<file path="src/rtl/pc_branch_unit.sv">
// Program-counter and branch-redirect stage.
// Holds the fetch PC and asserts the squash pulse on taken control transfers.
// A misaligned control-transfer target raises a sticky trap.
module pc_branch_unit #(
  parameter logic [31:0] RESET_PC     = 32'h0000_0000,
  parameter int unsigned FLUSH_CYCLES = 2
) (
  input  logic        clk,
  input  logic        rst,
  input  logic        stall,
  input  logic        branch,
  input  logic        b,
  input  logic        jal,
  input  logic        jalr,
  input  logic [31:0] ex_pc,
  input  logic [31:0] imm,
  input  logic [31:0] rs1_d,
  output logic [31:0] pc,
  output logic [31:0] pc_plus4,
  output logic [31:0] link_addr,
  output logic        flush,
  output logic        trap,
  output logic [31:0] trap_pc,
  output logic [15:0] taken_cnt
);

  typedef enum logic [1:0] {
    RUN   = 2'd0,
    FLUSH = 2'd1,
    TRAP  = 2'd2
  } state_t;

  localparam logic [2:0] FLUSH_LOAD = 3'(FLUSH_CYCLES);

  state_t      state, state_nx;
  logic [2:0]  cnt, cnt_nx;
  logic [31:0] pc_nx, trap_pc_nx;
  logic        flush_nx, trap_nx;
  logic [15:0] taken_cnt_nx;

  logic        take;
  logic        misaligned;
  logic [31:0] target;

  assign pc_plus4  = pc + 32'd4;
  assign link_addr = ex_pc + 32'd4;

  // Redirect decision and target; jalr has priority over jal/branch
  always_comb begin
    take = jalr | jal | (branch & b);
    if (jalr) begin
      target = (rs1_d + imm) & ~32'h1;
    end else begin
      target = ex_pc + imm;
    end
    misaligned = (target[1:0] != 2'b00);
  end

  // Next-state and next-output logic
  always_comb begin
    state_nx     = state;
    cnt_nx       = cnt;
    pc_nx        = pc;
    flush_nx     = flush;
    trap_nx      = trap;
    trap_pc_nx   = trap_pc;
    taken_cnt_nx = taken_cnt;
    case (state)
      RUN: begin
        if (!stall) begin
          if (take && !misaligned) begin
            pc_nx    = target;
            flush_nx = 1'b1;
            cnt_nx   = FLUSH_LOAD;
            state_nx = FLUSH;
            if (taken_cnt != '1) begin
              taken_cnt_nx = taken_cnt + 16'd1;
            end
          end else if (take) begin
            trap_nx    = 1'b1;
            trap_pc_nx = ex_pc;
            state_nx   = TRAP;
          end else begin
            pc_nx = pc + 32'd4;
          end
        end
      end
      FLUSH: begin
        // Control inputs belong to squashed instructions here and are ignored
        if (!stall) begin
          pc_nx  = pc + 32'd4;
          cnt_nx = cnt - 3'd1;
          if (cnt <= 3'd1) begin
            cnt_nx   = '0;
            flush_nx = 1'b0;
            state_nx = RUN;
          end
        end
      end
      TRAP: begin
        flush_nx = 1'b0;
        trap_nx  = 1'b1;
      end
      default: begin
        state_nx = RUN;
        flush_nx = 1'b0;
        cnt_nx   = '0;
      end
    endcase
  end

  // State register; reset overrides stall and the trap state
  always_ff @(posedge clk) begin
    if (rst) begin
      state     <= RUN;
      cnt       <= '0;
      pc        <= RESET_PC;
      flush     <= 1'b0;
      trap      <= 1'b0;
      trap_pc   <= '0;
      taken_cnt <= '0;
    end else begin
      state     <= state_nx;
      cnt       <= cnt_nx;
      pc        <= pc_nx;
      flush     <= flush_nx;
      trap      <= trap_nx;
      trap_pc   <= trap_pc_nx;
      taken_cnt <= taken_cnt_nx;
    end
  end

endmodule

</file>
<file path="config.mk">
export PLATFORM = asap7
export DESIGN_NAME = pc_branch_unit
export DESIGN_NICKNAME = d
export VERILOG_FILES = /design/src/rtl/pc_branch_unit.sv
export SDC_FILE = /design/constraint.sdc
export NUM_CORES = 1
export LEC_CHECK = 0
export ABC_CLOCK_PERIOD_IN_PS = 2740
export BUFFER_PORTS_ARGS = -buffer_cell BUFx2_ASAP7_75t_R
export CAP_MARGIN = 15
export CORE_UTILIZATION = 50
export CORNER = WC
export DETAILED_ROUTE_END_ITERATION = 12
export PLACE_DENSITY = 0.75
export SLEW_MARGIN = 20
export SYNTH_ARGS = -nofsm -noshare
export SYNTH_HDL_FRONTEND = slang
export SYNTH_SLANG_ARGS = --single-unit
</file>
<file path="constraint.sdc">
# times in ps, capacitances in fF
create_clock -name clk -period 2740 [get_ports clk]
set_input_delay 548 -clock clk [delete_from_list [all_inputs] [get_ports clk]]
set_output_delay 548 -clock clk [all_outputs]
set_load 3 [all_outputs]
</file>
<file path="asap7_excerpts/config.mk">
# From asap7/config.mk (excerpt)
# The design's config.mk overrides what is set with ?=.
export DONT_USE_CELLS          = *x1p*_ASAP7* *xp*_ASAP7*
export DONT_USE_CELLS          += SDF* ICG*
export MIN_ROUTING_LAYER       ?= M2
export MIN_CLK_ROUTING_LAYER   ?= M4
export MAX_ROUTING_LAYER       ?= M7
</file>
<file path="asap7_excerpts/tech.lef">
# From asap7/lef/asap7_tech_1x_201209.lef (excerpt)
LAYER M2
  TYPE ROUTING ;
  DIRECTION HORIZONTAL ;
  WIDTH 0.018 ;
  PITCH 0.045 0.036 ;
END M2
LAYER M3
  TYPE ROUTING ;
  DIRECTION VERTICAL ;
  PITCH 0.036 ;
  WIDTH 0.018 ;
END M3
LAYER M4
  TYPE ROUTING ;
  DIRECTION HORIZONTAL ;
  PITCH 0.048 ;
  WIDTH 0.024 ;
END M4
LAYER M5
  TYPE ROUTING ;
  DIRECTION VERTICAL ;
  PITCH 0.048 ;
  WIDTH 0.024 ;
END M5
LAYER M6
  TYPE ROUTING ;
  DIRECTION HORIZONTAL ;
  PITCH 0.064 ;
  WIDTH 0.032 ;
END M6
LAYER M7
  TYPE ROUTING ;
  DIRECTION VERTICAL ;
  PITCH 0.064 ;
  WIDTH 0.032 ;
  TYPE ROUTING ;
  DIRECTION VERTICAL ;
END M7
# From asap7/lef/asap7sc7p5t_28_R_1x_220121a.lef (excerpt)
SITE asap7sc7p5t
  CLASS CORE ;
  SIZE 0.054 BY 0.270 ;
END asap7sc7p5t
</file>
<file path="asap7_excerpts/setRC.tcl">
# From asap7/setRC.tcl (excerpt)
# Resistance in kohm and capacitance in fF, per um of wire. Final timing uses extracted values instead.
set_layer_rc -layer M2 -resistance 4.62311E-02 -capacitance 1.84542E-01
set_layer_rc -layer M3 -resistance 3.63251E-02 -capacitance 1.53955E-01
set_layer_rc -layer M4 -resistance 2.03083E-02 -capacitance 1.89434E-01
set_layer_rc -layer M5 -resistance 1.93005E-02 -capacitance 1.71593E-01
set_layer_rc -layer M6 -resistance 1.18619E-02 -capacitance 1.76146E-01
set_layer_rc -layer M7 -resistance 1.25311E-02 -capacitance 1.47030E-01
set_wire_rc -signal -resistance 3.23151E-02 -capacitance 1.73323E-01
set_wire_rc -clock -resistance 5.13971E-02 -capacitance 1.44549E-01
</file>
<file path="asap7_excerpts/cells.lib">
/* Excerpt of the cell library that the flow read, with its values unchanged. It holds, for a
   selection of cell families, the type with the most instances after synthesis of run 1. It also
   covers part of the worst setup path after synthesis of run 1. Some of that path's arcs have their
   delay table, in full. Of an arc's conditions, only those that set its delay on the path are kept.
   Further tables are examples, with their first few index points only. All files have the units and
   conditions of the first. Everything else is left out. */
/* asap7/lib/NLDM/asap7sc7p5t_INVBUF_RVT_SS_nldm_220122.lib.gz */
library (asap7sc7p5t_INVBUF_RVT_SS_nldm_211120) {
  delay_model : table_lookup;
  capacitive_load_unit (1,ff);
  leakage_power_unit : "1pW";
  time_unit : "1ps";
  voltage_unit : "1V";
  input_threshold_pct_fall : 50;
  input_threshold_pct_rise : 50;
  nom_temperature : 100;
  nom_voltage : 0.63;
  output_threshold_pct_fall : 50;
  output_threshold_pct_rise : 50;
  slew_lower_threshold_pct_fall : 10;
  slew_lower_threshold_pct_rise : 10;
  slew_upper_threshold_pct_fall : 90;
  slew_upper_threshold_pct_rise : 90;
  operating_conditions (PVT_0P63V_100C) {
    process : 1;
    temperature : 100;
    voltage : 0.63;
  }
  lu_table_template (delay_template_7x7_x1) {
    variable_1 : input_net_transition;
    variable_2 : total_output_net_capacitance;
  }
  cell (BUFx2_ASAP7_75t_R) {
    area : 0.0729;
    leakage_power () {
      value : 1885.9;
    }
    pin (Y) {
      direction : output;
      function : "A";
      timing () {
        related_pin : "A";
        timing_sense : positive_unate;
        timing_type : combinational;
        cell_rise (delay_template_7x7_x1) {
          index_1 ("5, 10, 20, 40, 80, 160, 320");
          index_2 ("1.44, 2.88, 5.76, 11.52, 23.04, 46.08, 92.16");
          values ( \
            "24.4071, 29.7048, 39.3654, 58.0474, 95.0163, 168.819, 316.285", \
            "26.3042, 31.6256, 41.1868, 59.9505, 96.839, 170.67, 318.201", \
            "29.897, 35.1704, 44.8399, 63.53, 100.531, 174.337, 321.807", \
            "36.702, 41.9959, 51.6744, 70.2806, 107.291, 181.112, 328.579", \
            "46.8935, 52.3365, 62.1418, 80.8792, 117.768, 191.583, 339.081", \
            "60.9308, 66.7068, 76.5867, 95.437, 132.318, 205.994, 353.48", \
            "79.8397, 86.3696, 96.8407, 115.442, 152.355, 226.391, 373.977" \
          );
        }
      }
    }
    pin (A) {
      direction : input;
      capacitance : 0.5065;
    }
  }
}
/* asap7/lib/NLDM/asap7sc7p5t_SIMPLE_RVT_SS_nldm_211120.lib.gz */
library (asap7sc7p5t_SIMPLE_RVT_SS_nldm_211120) {
  lu_table_template (delay_template_7x7_x1) {
    variable_1 : input_net_transition;
    variable_2 : total_output_net_capacitance;
  }
  power_lut_template (power_template_7x7_x1) {
    variable_1 : input_transition_time;
    variable_2 : total_output_net_capacitance;
  }
  cell (AND2x2_ASAP7_75t_R) {
    area : 0.08748;
    leakage_power () {
      value : 2258.46;
    }
    pin (Y) {
      direction : output;
      function : "(A * B)";
      internal_power () {
        related_pin : "B";
        rise_power (power_template_7x7_x1) {
          index_1 ("5, 10");
          index_2 ("1.44, 2.88");
          values ( \
            "0.138848, 0.144898", \
            "0.13715, 0.142799" \
          );
        }
      }
    }
    pin (A) {
      direction : input;
      capacitance : 0.447496;
    }
    pin (B) {
      direction : input;
      capacitance : 0.490388;
    }
  }
  cell (AND3x1_ASAP7_75t_R) {
    area : 0.08748;
    pin (Y) {
      direction : output;
      function : "(A * B * C)";
      timing () {
        related_pin : "B";
        timing_sense : positive_unate;
        timing_type : combinational;
        cell_rise (delay_template_7x7_x1) {
          index_1 ("5, 10, 20, 40, 80, 160, 320");
          index_2 ("0.72, 1.44, 2.88, 5.76, 11.52, 23.04, 46.08");
          values ( \
            "33.6569, 39.564, 49.8215, 68.7837, 105.788, 179.452, 326.543", \
            "34.9345, 40.8306, 51.0762, 70.0418, 107.052, 180.686, 327.81", \
            "37.3614, 43.2361, 53.491, 72.458, 109.476, 183.121, 330.244", \
            "42.0792, 47.922, 58.1606, 77.1528, 114.174, 187.835, 334.959", \
            "49.7232, 55.8127, 66.2877, 85.4191, 122.484, 196.174, 343.306", \
            "61.1258, 67.4347, 78.0918, 97.4716, 134.817, 208.641, 355.692", \
            "77.8002, 84.6738, 95.8631, 115.464, 152.936, 227.205, 374.672" \
          );
        }
      }
    }
    pin (A) {
      direction : input;
      capacitance : 0.548668;
    }
    pin (B) {
      direction : input;
      capacitance : 0.511133;
    }
    pin (C) {
      direction : input;
      capacitance : 0.510343;
    }
  }
  cell (XOR2x2_ASAP7_75t_R) {
    area : 0.16038;
    leakage_power () {
      value : 3291.53;
    }
    pin (Y) {
      direction : output;
      function : "(A * !B) + (!A * B)";
      timing () {
        related_pin : "B";
        timing_sense : negative_unate;
        timing_type : combinational;
        when : "A";
        cell_fall (delay_template_7x7_x1) {
          index_1 ("5, 10, 20, 40, 80, 160, 320");
          index_2 ("1.44, 2.88, 5.76, 11.52, 23.04, 46.08, 92.16");
          values ( \
            "39.3774, 43.9025, 51.6614, 65.996, 94.0405, 149.886, 261.396", \
            "40.7506, 45.2724, 53.0292, 67.3679, 95.4124, 151.252, 262.77", \
            "43.2562, 47.7853, 55.5513, 69.8737, 97.9215, 153.763, 265.254", \
            "47.7712, 52.3028, 60.0589, 74.4023, 102.441, 158.285, 269.786", \
            "54.2349, 58.7731, 66.5365, 80.9101, 108.95, 164.77, 276.275", \
            "63.1354, 67.7019, 75.5035, 89.8817, 117.929, 173.751, 285.269", \
            "74.762, 79.3953, 87.266, 101.691, 129.743, 185.655, 297.104" \
          );
        }
      }
      internal_power () {
        related_pin : "B";
        when : "!A";
        rise_power (power_template_7x7_x1) {
          index_1 ("5, 10");
          index_2 ("1.44, 2.88, 5.76");
          values ( \
            "0.156537, 0.161325, 0.166706", \
            "0.155576, 0.160171, 0.165596" \
          );
        }
      }
    }
    pin (A) {
      direction : input;
      capacitance : 0.847255;
    }
    pin (B) {
      direction : input;
      capacitance : 0.901156;
    }
  }
}
</file>
* After elaboration in Yosys (flattened, before gate mapping)
Index checks and enable logic that the tools add are counted.
Word-level totals: register bits 87, bits of input ports 103, output and inout port bits 146, logic and storage cells 70
Operators by class: add/sub/neg operators 6, order comparisons 1, equal/unequal tests 11, multiplexer cells 26, bitwise gates (word level) 6, reductions and logical operators 13
Operator list (number):
- $mux 32 | 5
- $add 32x3->32 const B | 2
- $add 32x32->32 | 2
- $pmux 32 s2 | 1
- $reduce_and 4->1 | 6
- $add 16x1->16 const B | 1
- $ne 16x16->1 const B | 1
- $mux 3 | 4
- $ne 2x2->1 const B | 6
- $mux 2 | 5
- $pmux 3 s3 | 1
- $mux 1 | 7
- $ne 3x3->1 const B | 2
- $pmux 2 s3 | 1
- $reduce_bool 2->1 | 3
- $reduce_and 5->1 | 1
- $pmux 1 s2 | 2
- $le 3x1->1 const B | 1
- $not 1->1 | 3
- $sub 3x1->3 const B | 1
- $eq 2x1->1 const B | 1
- $eq 2x2->1 const B | 1
- $logic_not 2->1 | 1
- $or 1x1->1 | 2
- other kinds (3) | 3

* Logic depth before layout (Yosys ltp)
Gate-level depths: netlist of run 1.
depth after elaboration 8, mapped depth 13, depth with buffers taken out 11

* Least setup slack after synthesis of run 1
Ideal clock, no wire load.
path type input to output, from input ex_pc[2], to output link_addr[31], arrival 1101.0 ps, data required time 2192.0 ps, path slack 1091.0 ps, stages 10, buffers on the path 1, cell sequence BUFx2 > AND5x1 > AND4x1 > AND2x2 > AND3x1 > AND2x2 > AND4x1 > AND5x1 > AND3x1 > XOR2x2
On the way: longest elaborated chain between the ends 1
RTL lines:
- start: declaration | RTL line 15 | input logic [31:0] ex_pc,
- $add 32x3->32 | RTL line 46 | assign link_addr = ex_pc + 32'd4;
- end: declaration | RTL line 20 | output logic [31:0] link_addr,
No other way between the ends.

* Final worst setup path of run 1
Same ends and word-level chain as after synthesis.

* Use of the excerpt's cells after synthesis of run 1
Cells by type:
- AND2x2 | number 125, total area 10.935 um2
- BUFx2 | number 122, total area 8.894 um2
- XOR2x2 | number 97, total area 15.557 um2
- AND3x1 | number 58, total area 5.074 um2
- types not in the excerpt (36) | number 860, total area 108.329 um2
- all cells | number 1262, total area 148.789 um2

* Cell delays on the worst setup path before layout of run 1
Ideal clock, no wire load.
Start of the path: path type input to output, input arrival 548.0 ps
Arc by arc:
- BUFx2 | arc A to Y, transitions rise to rise, input slew 0.0 ps, fanout 10, load capacitance 6.41 fF, arc delay 39.6 ps, output arrival 587.6 ps
- AND5x1 | arc A to Y, transitions rise to rise, input slew 50.8 ps, fanout 4, load capacitance 2.86 fF, arc delay 76.7 ps, output arrival 664.3 ps
- AND4x1 | arc D to Y, transitions rise to rise, input slew 55.0 ps, fanout 5, load capacitance 3.29 fF, arc delay 72.2 ps, output arrival 736.6 ps
- AND2x2 | arc A to Y, transitions rise to rise, input slew 58.2 ps, fanout 3, load capacitance 2.34 fF, arc delay 44.2 ps, output arrival 780.8 ps
- AND3x1 | arc B to Y, transitions rise to rise, input slew 25.6 ps, fanout 2, load capacitance 1.39 fF, arc delay 44.2 ps, output arrival 825.0 ps
- AND2x2 | arc B to Y, transitions rise to rise, input slew 29.4 ps, fanout 4, load capacitance 2.86 fF, arc delay 41.4 ps, output arrival 866.4 ps
- AND4x1 | arc D to Y, transitions rise to rise, input slew 28.4 ps, fanout 4, load capacitance 2.81 fF, arc delay 64.7 ps, output arrival 931.1 ps
- AND5x1 | arc E to Y, transitions rise to rise, input slew 51.6 ps, fanout 3, load capacitance 2.34 fF, arc delay 77.2 ps, output arrival 1008.3 ps
- AND3x1 | arc C to Y, transitions rise to rise, input slew 47.7 ps, fanout 1, load capacitance 0.90 fF, arc delay 43.9 ps, output arrival 1052.2 ps
- XOR2x2 | arc B to Y, transitions rise to fall, input slew 23.1 ps, fanout 1, load capacitance 3.00 fF, arc delay 48.8 ps, output arrival 1101.0 ps
At the end point: arrival 1101.0 ps, data required time 2192.0 ps, path slack 1091.0 ps

==> summary.txt, run 1 <==
Timing
  – Final min period: 1723 ps
  – PnR worst setup slack: just over 1000 ps
  – Final Hold Vio Count: 0
  – Slew Limit Fails: 0
  – Worst-margin pin slew: between 200 and 250 ps
  – Worst Clk Skew: between 10 and 15 ps
  – Slew Limit Headroom: 35.9%
  – Unrepaired setup endpoints after global routing: no
  – Max Freq: 580 MHz
  – # setup viols final: 0
  – Final worst path period share: between 60% and 70%
  – Hold slack: 81.4 ps
  – Sum of negative setup slack: 0 ps

Routing
  – Via/cell ratio: roughly 7.7
  – DR WL/cell: between 2 and 2.5 µm
  – Routed M4 length: 358 µm
  – 1st-iter DRT viols: slightly below 200
  – DR pass1 iterations: 4
  – M2 Routed Length: between 1 and 1.5 mm
  – WL final: between 3 and 4 mm
  – M3 Wirelength: approximately 1.6 mm
  – Residual DRC: 0
  – ANT nets after route: 0
  – Vias after detailed routing: roughly 12,000

Global route
  – Total Routing Usage GR: 11.0%
  – Grt total ovfl: 0
  – Largest net degree at the start of global routing: 41
  – M4 GRT Util: under 10%
  – Most crowded layer after global routing: M2
  – Number of global-route vias before repair: roughly 11,000
  – Grt M3 use: a little over a fifth
  – Grt M2 use: 26.0%
  – First-pass GRT wire length: between 5 and 6 mm

Synth
  – Synth Register Bits: 85
  – Ys flop type: DFFHQNx1
  – Sequential area share after synthesis: between 10% and 20%
  – Avg Synthesized Cell Area: 0.118 µm²
  – Synth unique cells: 40
  – Share of the synthesized area in the top cell type: between 10% and 20%
  – Yosys top cell by area: DFFHQNx1
  – Post-Syn Instances: approximately 1,300
  – Asr flop ratio synth: 0%
  – Synth warn: 1
  – Top cells by area, synth: DFFHQNx1 (17%), XOR2x2 (10%), XNOR2x2 (7.4%)
  – Synthesized area: 149 µm²

Finish
  – Filler instances: between 1,500 and 2,000
  – Area Overhead vs Synth: 11.2%
  – Fin nets: around 1,500
  – Share of cells above drive strength 1: around 56%
  – Fin cells: about 1,500
  – Antenna Cells: 0

Die
  – I/O pin cnt: ~250
  – CORE AREA: slightly below 300 µm²
  – Std-Cell Rows: 63
  – Die X: ~19 µm
  – Die area: approximately 370 µm²
  – Die height: ~19 µm
  – Initial Utilization: 50.9%

Run status
  – Outcome: finished, final reports clean

Setup path
  – Crit-path max cell delay: 85 ps
  – CP Cell Sequence: BUFx2 -> AND5x1 -> AND4x1 -> AND2x2 -> AND3x1 -> AND2x2 -> AND4x1 -> AND5x1 -> AND3x1 -> XOR2x2 -> BUFx2
  – Worst path slowest cell: AND5x1
  – Crit Path Max Fanout: 10
  – Critical path type: in -> out
  – Req. time, crit path: between 2000 and 2500 ps
  – Crit start category: input port
  – CP Capture Type: output pin
  – Critical Path AT: roughly 1200 ps

Pwr
  – Pleak: about 2000 nW
  – PD cells: roughly 740 nW/µm²
  – VDD IR max: ~340 µV

Clock tree
  – Total CTS buffers: 9
  – Post-CTS setup buffers: 0
  – CTS Root Cell: BUFx4
  – Clock latency on the worst-skew pair: between 100 and 150 ps
  – Reg clk slew, reported paths: between 50 and 60 ps
  – # resized after CTS: 0
  – Max Root-Sink Buffers: 2
  – Hold_buf cts: 0
  – CTS H-tree lvls: 3
  – CTS sink cnt: 85
  – TritonCTS clock tree: done

Place
  – Port-buffer cells: about 240
  – Pre-CTS WS: 1018 ps
  – Dpl hpwl: 2.88 mm
  – GP Congestion: 0.566
  – Placed Cells: 1,519

Worst hold path
  – Worst Hold Class: reg -> reg

Run
  – Max-cap violations: 0
[final timing paths]
check / from / endpoint / slack (ps) / cells after the start
setup / recovery: ex_pc[2] / link_addr[31] / 1017 / 11
hold / removal: trap / trap / 81 / 1
setup reg to reg: pc[2] / pc[31] / 1982 / 9
hold reg to reg: trap / trap / 81 / 1
[layout make-up]
type / count / area, µm² / share of cell area (%)
clock buffer: 11 / 1.79 / 1.08
clock inverter: 5 / 1.66 / 1.00
inverter: 96 / 4.21 / 2.55
multi-input combinational: 957 / 111 / 67.0
sequential: 85 / 24.8 / 15.0
tap: 126 / 3.67 / 2.22
tie: 4 / 0.175 / 0.106
timing repair buffer: 251 / 18.3 / 11.1
[where the power goes]
part | internal, mW | total, mW | switching [mW]
registers | 0.0329 | 0.0358 | 0.00264
logic | 0.0304 | 0.0617 | 0.0296
clock network | 0.0119 | 0.0250 | 0.0131
total | 0.0752 | 0.123 | 0.0453
[per-layer routing]
layer  part of all wire, %  up-vias
M1                       -     4617
M2                      39     6326
M3                      46      694
M4                      10      141
M5                     4.5        0
M6                       0        0
M7                       0        -
[flip-flops by register name, summed over array words and instances (netlist names)]
signal and cells:
trap_pc 32, taken_cnt 16, cnt 3, pc 30, trap 1, state 2
flush 1
[placed cells by master, fill, tap and decap left out, types with 3 or more instances in the layout]
cell | synthesis | layout
AND3x1 | 58 | 58
OAI22x1 | 3 | 3
NOR2x1 | 23 | 23
AOI21x1 | 20 | 20
XOR2x2 | 97 | 97
AO211x2 | 8 | 8
BUFx2 | 122 | 250
XNOR2x2 | 69 | 69
NAND3x1 | 3 | 3
OAI21x1 | 21 | 21
AO31x2 | 10 | 10
OR3x1 | 38 | 38
AO22x1 | 5 | 5
AO221x1 | 16 | 16
OR5x1 | 5 | 5
AND5x1 | 4 | 4
NOR3x1 | 7 | 7
OA211x2 | 74 | 74
BUFx4 | 0 | 9
AND4x1 | 19 | 19
MAJx2 | 53 | 53
NAND2x1 | 85 | 85
OA31x2 | 5 | 5
AO21x1 | 90 | 90
OR2x2 | 34 | 34
TIELOx1 | 1 | 4
AND2x2 | 125 | 125
OA22x2 | 5 | 5
AO32x1 | 15 | 15
DFFHQNx1 | 85 | 85
OA21x2 | 36 | 36
OR4x1 | 8 | 8
INVx1 | 96 | 95
AOI211x1 | 10 | 10
AOI221x1 | 4 | 4
[per-stage QoR]
| step | total power, mW | cell area, µm² | utilization (%) |
|---|---|---|---|
| finish | 0.123 | 165 | 56.6 |
| global route | 0.127 | 165 | 56.6 |
| CTS | 0.123 | 165 | 56.6 |
| detailed placement | 0.0987 | 162 | 55.4 |
| global placement | 0.0984 | 162 | 55.4 |
| floorplan | 0.0881 | 149 | - |
[cells in the mapped netlist, types with 15 or more instances]
cell      number
XNOR2x2       69
OAI21x1       21
OA21x2        36
DFFHQNx1      85
AO32x1        15
AO221x1       16
NOR2x1        23
AND3x1        58
NAND2x1       85
OR3x1         38
OR2x2         34
XOR2x2        97
MAJx2         53
AND2x2       125
AOI21x1       20
AND4x1        19
BUFx2        122
OA211x2       74
INVx1         96
AO21x1        90
[critical path: cells and delay by family]
family | cells | cell delay, ps
simple gates | 8 | 502
buf+inv | 2 | 80
xor+xnor | 1 | 42
[kinds of logic (layout without fill, tap and decap cells)]
| family | Yosys count | in the layout | share of synthesized area (%) |
|---|---|---|---|
| XOR/XNOR | 166 | 166 | 17.9 |
| other | 1 | 4 | 0.0294 |
| flip-flops | 85 | 85 | 16.7 |
| AO/OA/AOI/OAI | 328 | 328 | 26.8 |
| adder cells (fa/ha/maj) | 54 | 54 | 4.81 |
| buffers and inverters | 219 | 363 | 8.86 |
| AND/OR/NAND/NOR | 409 | 409 | 25.0 |
Note: power is estimated with default switching activity, not from simulation.
==> run 2: changes to the inputs <==
--- a/config.mk
+++ b/config.mk
@@ -5,7 +5,7 @@
 export SDC_FILE = /design/constraint.sdc
 export NUM_CORES = 1
 export LEC_CHECK = 0
-export ABC_CLOCK_PERIOD_IN_PS = 2740
+export ABC_CLOCK_PERIOD_IN_PS = 1650
 export BUFFER_PORTS_ARGS = -buffer_cell BUFx2_ASAP7_75t_R
 export CAP_MARGIN = 15
 export CORE_UTILIZATION = 50
==> constraint.sdc (replaced) <==
# times in ps, capacitances in fF
create_clock -name clk -period 1650 [get_ports clk]
set_input_delay 330 -clock clk [delete_from_list [all_inputs] [get_ports clk]]
set_output_delay 330 -clock clk [all_outputs]
set_load 3 [all_outputs]
==> summary.txt, run 2 (synthesis gave the netlist of run 1 again) <==
Die
  – Die area: 371 µm² (unchanged)
  – Die X: 19.3 µm (unchanged)
  – I/O pin cnt: 249 (unchanged)
  – CORE AREA: 292 µm² (unchanged)
  – Die height: 19.3 µm (unchanged)
  – Initial Utilization: 50.9% (unchanged)
  – Std-Cell Rows: 63 (unchanged)

Clock tree
  – # resized after CTS: 0 (unchanged)
  – TritonCTS clock tree: done
  – Reg clk slew, reported paths: 55 ps (about the same)
  – Max Root-Sink Buffers: 2 (unchanged)
  – Clock latency on the worst-skew pair: 104 ps (about the same)
  – CTS H-tree lvls: 3 (unchanged)
  – CTS sink cnt: 85 (unchanged)
  – Hold_buf cts: 0 (unchanged)
  – Post-CTS setup buffers: 0 (unchanged)
  – CTS Root Cell: BUFx4
  – Total CTS buffers: 9 (unchanged)

Setup path
  – CP Cell Sequence: BUFx2 -> AND5x1 -> AND4x1 -> AND2x2 -> AND3x1 -> AND2x2 -> AND4x1 -> AND5x1 -> AND3x1 -> XOR2x2 -> BUFx2
  – Crit start category: input port
  – Critical Path AT: 960 ps (-215 ps)
  – Crit-path max cell delay: 87 ps (about the same)
  – Buf/Inv on CP: 2 (unchanged)
  – Crit Path Max Fanout: 10 (unchanged)
  – Req. time, crit path: 1320 ps (-872 ps)
  – CP Capture Type: output pin
  – CP top delay family: simple AND/OR/NAND/NOR gates
  – Critical path type: in -> out
  – Reg2Reg Setup Slack: 894 ps (-1088 ps)
  – Worst path slowest cell: AND5x1

Timing
  – Slew Limit Fails: 0 (unchanged)
  – Worst Clk Skew: 11.7 ps (+0.0833 ps)
  – Unrepaired setup endpoints after global routing: no
  – Final Hold Vio Count: 0 (unchanged)
  – Slew Limit Headroom: 37.2% (+1.3 points)
  – Final min period: approximately 1300 ps
  – PnR worst setup slack: 360 ps (-657 ps)
  – Sum of negative setup slack: 0 ps (unchanged)
  – # setup viols final: 0 (unchanged)
  – Final worst path period share: between 70 and 80%
  – Worst-margin pin slew: 201 ps (-4.16 ps)
  – Max Freq: 775 MHz

Routing
  – M2 Routed Length: 1.37 mm (-0.15%)
  – Routed M4 length: 359 µm (+0.28%)
  – 1st-iter DRT viols: 225 (+14%)
  – DR pass1 iterations: 5 (+1)
  – ANT nets after route: 0 (unchanged)
  – Via/cell ratio: 7.64 (-0.42%)
  – Vias after detailed routing: 11,728 (-0.42%)
  – WL final: 3.53 mm (+1.1%)
  – DR WL/cell: 2.30 µm (+1.1%)
  – Residual DRC: 0 (unchanged)
  – M3 Wirelength: 1.63 mm (+1.9%)

Finish
  – Antenna Cells: 0 (unchanged)
  – Fin cells: 1,535 (unchanged)
  – Reg with most FFs: trap_pc
  – Most common cell after layout, fill and taps aside: BUFx2
  – Area Overhead vs Synth: 10.7%
  – Share of cells above drive strength 1: 55.9% (unchanged)
  – Max FFs per register: 32 (unchanged)
  – Commonest cells after routing, fill and taps aside: BUFx2 (250), AND2x2 (125), XOR2x2 (97), INVx1 (95), AO21x1 (90)
  – Regs by FF count: trap_pc (32), pc (30), taken_cnt (16)
  – Layout Utilization: 56.4% (-0.22 points)
  – Fin nets: 1,508 (unchanged)

Place
  – Pre-CTS WS: 361 ps (-657 ps)
  – GP Congestion: 0.577 (+1.9%)
  – Placed Cells: 1,519 (unchanged)
  – Port-buffer cells: 244 (unchanged)
  – Dpl hpwl: 2.91 mm (+1.2%)

Run status
  – Outcome: finished, final reports clean

Run
  – Max-cap violations: 0 (unchanged)

Pwr
  – Pleak: 1980 nW (-0.75%)
  – VDD IR max: 388 µV (+15%)
  – PD cells: 1180 nW/µm² (+59%)

Global route
  – First-pass GRT wire length: 5.32 mm (+1.1%)
  – Grt total ovfl: 0 (unchanged)
  – Total Routing Usage GR: 11.1% (+0.091 points)
  – Largest net degree at the start of global routing: 41 (unchanged)
  – Number of global-route vias before repair: 10,782 (+1.1%)

Worst hold path
  – Worst Hold Class: reg -> reg
==> run 2: layout make-up <==
cell class	instances	area, µm²
inverter	96	4.21
fill	1618	127
clock buffer	9	0.919
tie	4	0.175
clock inverter	7	1.88
timing repair buffer	251	18.3
tap	126	3.67
sequential	85	24.8
multi-input combinational	957	111
==> run 2: final timing paths <==
| path | start | end | cells past startpoint |
|---|---|---|---|
| setup reg to reg | pc[5] | pc[31] | 9 |
| hold reg to reg | trap | trap | 1 |
| setup / recovery | ex_pc[2] | link_addr[31] | 11 |
| hold / removal | trap | trap | 1 |
==> run 2: worst reg2reg max path, delay by kind of cell (launching register included) <==
family             cells  stage delay (ps)
and+or+nand+nor        7              562
AOI/OAI and AO/OA      2               60
DFF                    1              107
==> run 2: power by group <==
part | internal [mW] | switching (mW)
Clock | 0.0112 | 0.0226
Combinational | 0.0505 | 0.0493
Sequential | 0.0546 | 0.00441
==> run 2: routing by layer <==
layer	GRT usage [%]	part of all wire, %
M3	21.7	46
M7	0	0
M4	3.30	10
M5	3.55	4.7
M6	0	0
M2	25.6	39
==> run 2: per-stage QoR <==
step | hold slack (ps) | area [µm²] | total power, mW
CTS | 80.6 | 165 | 0.195
global route | 83.2 | 165 | 0.201
global placement | 79.6 | 162 | 0.162
detailed placement | 80.7 | 162 | 0.163
floorplan | 76.3 | 149 | 0.145
finish | 80.0 | 165 | 0.195
==> run 3: changes to the inputs <==
--- a/config.mk
+++ b/config.mk
@@ -5,13 +5,13 @@
 export SDC_FILE = /design/constraint.sdc
 export NUM_CORES = 1
 export LEC_CHECK = 0
-export ABC_CLOCK_PERIOD_IN_PS = 1650
+export ABC_CLOCK_PERIOD_IN_PS = 1170
 export BUFFER_PORTS_ARGS = -buffer_cell BUFx2_ASAP7_75t_R
 export CAP_MARGIN = 15
 export CORE_UTILIZATION = 50
 export CORNER = WC
 export DETAILED_ROUTE_END_ITERATION = 12
-export PLACE_DENSITY = 0.75
+export PLACE_DENSITY = 0.78
 export SLEW_MARGIN = 20
 export SYNTH_ARGS = -nofsm -noshare
 export SYNTH_HDL_FRONTEND = slang
==> constraint.sdc (replaced) <==
# times in ps, capacitances in fF
create_clock -name clk -period 1170 [get_ports clk]
set_input_delay 234 -clock clk [delete_from_list [all_inputs] [get_ports clk]]
set_output_delay 234 -clock clk [all_outputs]
set_load 3 [all_outputs]
==> summary.txt, run 3 (synthesis gave the netlist of run 1 again) <==
Run status
  – Outcome: finished, final reports clean

Setup path
  – Reg2Reg Setup Slack: 423 ps (-471 ps)
  – Req. time, crit path: 936 ps (-384 ps)
  – Reg2reg end: pc[31]
  – Critical path type: in -> out
  – Crit Path Max Fanout: 10 (unchanged)
  – Buf/Inv on CP: 2 (unchanged)
  – Reg-to-reg startpoint: pc[2]
  – Worst path slowest cell: AND5x1
  – Crit-path max cell delay: 87 ps (about the same)
  – Critical path origin: ex_pc[2]
  – Register-to-Register Path Depth: 9 (unchanged)
  – Crit start category: input port
  – CP Capture Type: output pin
  – CP Cell Sequence: BUFx2 -> AND5x1 -> AND4x1 -> AND2x2 -> AND3x1 -> AND2x2 -> AND4x1 -> AND5x1 -> AND3x1 -> XOR2x2 -> BUFx2
  – CP top delay family: simple AND/OR/NAND/NOR gates
  – Critical Path AT: 858 ps (-102 ps)

Global route
  – Total Routing Usage GR: 11.3% (+0.15 points)
  – Grt total ovfl: 0 (unchanged)
  – Largest net degree at the start of global routing: 74 (+80%)
  – Number of global-route vias before repair: 10,826 (+0.41%)
  – First-pass GRT wire length: 5.36 mm (+0.81%)

Finish
  – Share of cells above drive strength 1: 56.0% (about the same)
  – Fin nets: 1,509 (+0.066%)
  – Most common cell after layout, fill and taps aside: BUFx2
  – Reg area: 24.8 µm² (unchanged)
  – Commonest cells after routing, fill and taps aside: BUFx2 (249), AND2x2 (125), XOR2x2 (97), INVx1 (95), AO21x1 (90)
  – Regs by FF count: trap_pc (32), pc (30), taken_cnt (16)
  – Reg with most FFs: trap_pc
  – Area of the multi-input gates: 111 µm² (unchanged)
  – Antenna Cells: 0 (unchanged)
  – Max FFs per register: 32 (unchanged)
  – Area Overhead vs Synth: 11.3%
  – Filler instances: 1,550 (-4.2%)

Routing
  – Residual DRC: 0 (unchanged)
  – WL final: 3.54 mm (+0.43%)
  – DR pass1 iterations: 4 (-1)
  – DR WL/cell: 2.31 µm (+0.36%)
  – 1st-iter DRT viols: 265 (+18%)
  – Via/cell ratio: 7.66 (+0.22%)
  – Vias after detailed routing: 11,762 (+0.29%)
  – ANT nets after route: 0 (unchanged)

Clock tree
  – # resized after CTS: 0 (unchanged)
  – TritonCTS clock tree: done
  – Post-CTS setup buffers: 0 (unchanged)
  – Hold_buf cts: 0 (unchanged)
  – CTS sink cnt: 85 (unchanged)
  – Total CTS buffers: 9 (unchanged)
  – CTS H-tree lvls: 3 (unchanged)
  – Max Root-Sink Buffers: 2 (unchanged)
  – CTS Root Cell: BUFx4
  – Reg clk slew, reported paths: 48 ps (-6 ps)
  – Clock latency on the worst-skew pair: 102 ps (-2 ps)

Timing
  – Worst Clk Skew: 9.47 ps (-2.22 ps)
  – Worst-margin pin slew: 229 ps (+28.0 ps)
  – Slew Limit Headroom: 28.4% (-8.7 points)
  – Sum of negative setup slack: 0 ps (unchanged)
  – Final min period: approximately 1100 ps
  – Hold slack: 79.8 ps (-0.206 ps)
  – Unrepaired setup endpoints after global routing: no
  – Slew Limit Fails: 0 (unchanged)
  – Final Hold Vio Count: 0 (unchanged)
  – Final worst path period share: around 93%
  – # setup viols final: 0 (unchanged)
  – Max Freq: just over 900 MHz

Die
  – I/O pin cnt: 249 (unchanged)
  – Die area: 371 µm² (unchanged)
  – Die X: 19.3 µm (unchanged)
  – Std-Cell Rows: 63 (unchanged)
  – Die height: 19.3 µm (unchanged)
  – Initial Utilization: 50.9% (unchanged)
  – CORE AREA: 292 µm² (unchanged)

Pwr
  – VDD IR max: 854 µV (+120%)
  – PD cells: 1720 nW/µm² (+46%)
  – Pleak: 2010 nW (+1.4%)

Run
  – Max-cap violations: 0 (unchanged)

Place
  – Port-buffer cells: 244 (unchanged)
  – GP Congestion: 0.567 (-1.8%)
  – Dpl hpwl: 2.87 mm (-1.7%)

Worst hold path
  – Worst Hold Class: reg -> reg
  – Hold Path End: trap
  – Worst hold path cell count: 1 (unchanged)
  – Hold Startpoint: trap
-- run 3: per-layer routing --
layer / vias to the layer above / routed length [µm] / share of wire (%) / track usage (%)
M2: 6251 / 1340 / 38 / 26.0
M1: 4619 / - / - / -
M5: 2 / 162 / 4.6 / 3.33
M3: 740 / 1650 / 47 / 21.8
M7: - / 0 / 0 / 0
M4: 150 / 386 / 11 / 3.83
M6: 0 / 0 / 0 / 0
-- run 3: worst max path at each step --
stage / endpoint / slack, ps / cells past startpoint
after floorplan: link_addr[31] / 149 / 10
after global placement: link_addr[31] / 82 / 11
after detailed placement: link_addr[31] / 77 / 11
after CTS: link_addr[31] / 76 / 11
after global routing: link_addr[31] / 59 / 11
final: link_addr[31] / 78 / 11
-- run 3: cell type report --
type	count	area share, %
Tap cell	126	2.22
Timing Repair Buffer	252	11.3
Clock buffer	11	1.08
Clock inverter	5	0.863
Sequential cell	85	15.0
Multi-Input combinational cell	957	66.9
Tie cell	4	0.106
Inverter	96	2.55
-- run 3: worst register-to-register path: stages, from the launching register on --
cell and delay (ps):
DFFHQNx1 113, OR5x1 92, OR5x1 104, OR4x1 84, OR5x1 108, OR4x1 82, NOR2x1 36, AND3x1 43
AO21x1 25, AO32x1 36
-- run 3: stage by stage --
step	power, mW	std cells	setup WS [ps]	util (%)	cell area [µm²]
after floorplan	0.204	1265	149	-	149
after global placement	0.228	1518	82.3	55.4	162
after detailed placement	0.229	1518	76.9	55.4	162
after CTS	0.286	1534	75.6	56.5	165
after global routing	0.295	1536	59.4	56.7	166
final	0.285	1536	77.9	56.7	166
-- run 3: report_power, final --
part           internal, mW  total (mW)  switching, mW
registers            0.0770      0.0834        0.00618
logic                0.0716       0.143         0.0698
clock network        0.0279      0.0587         0.0307
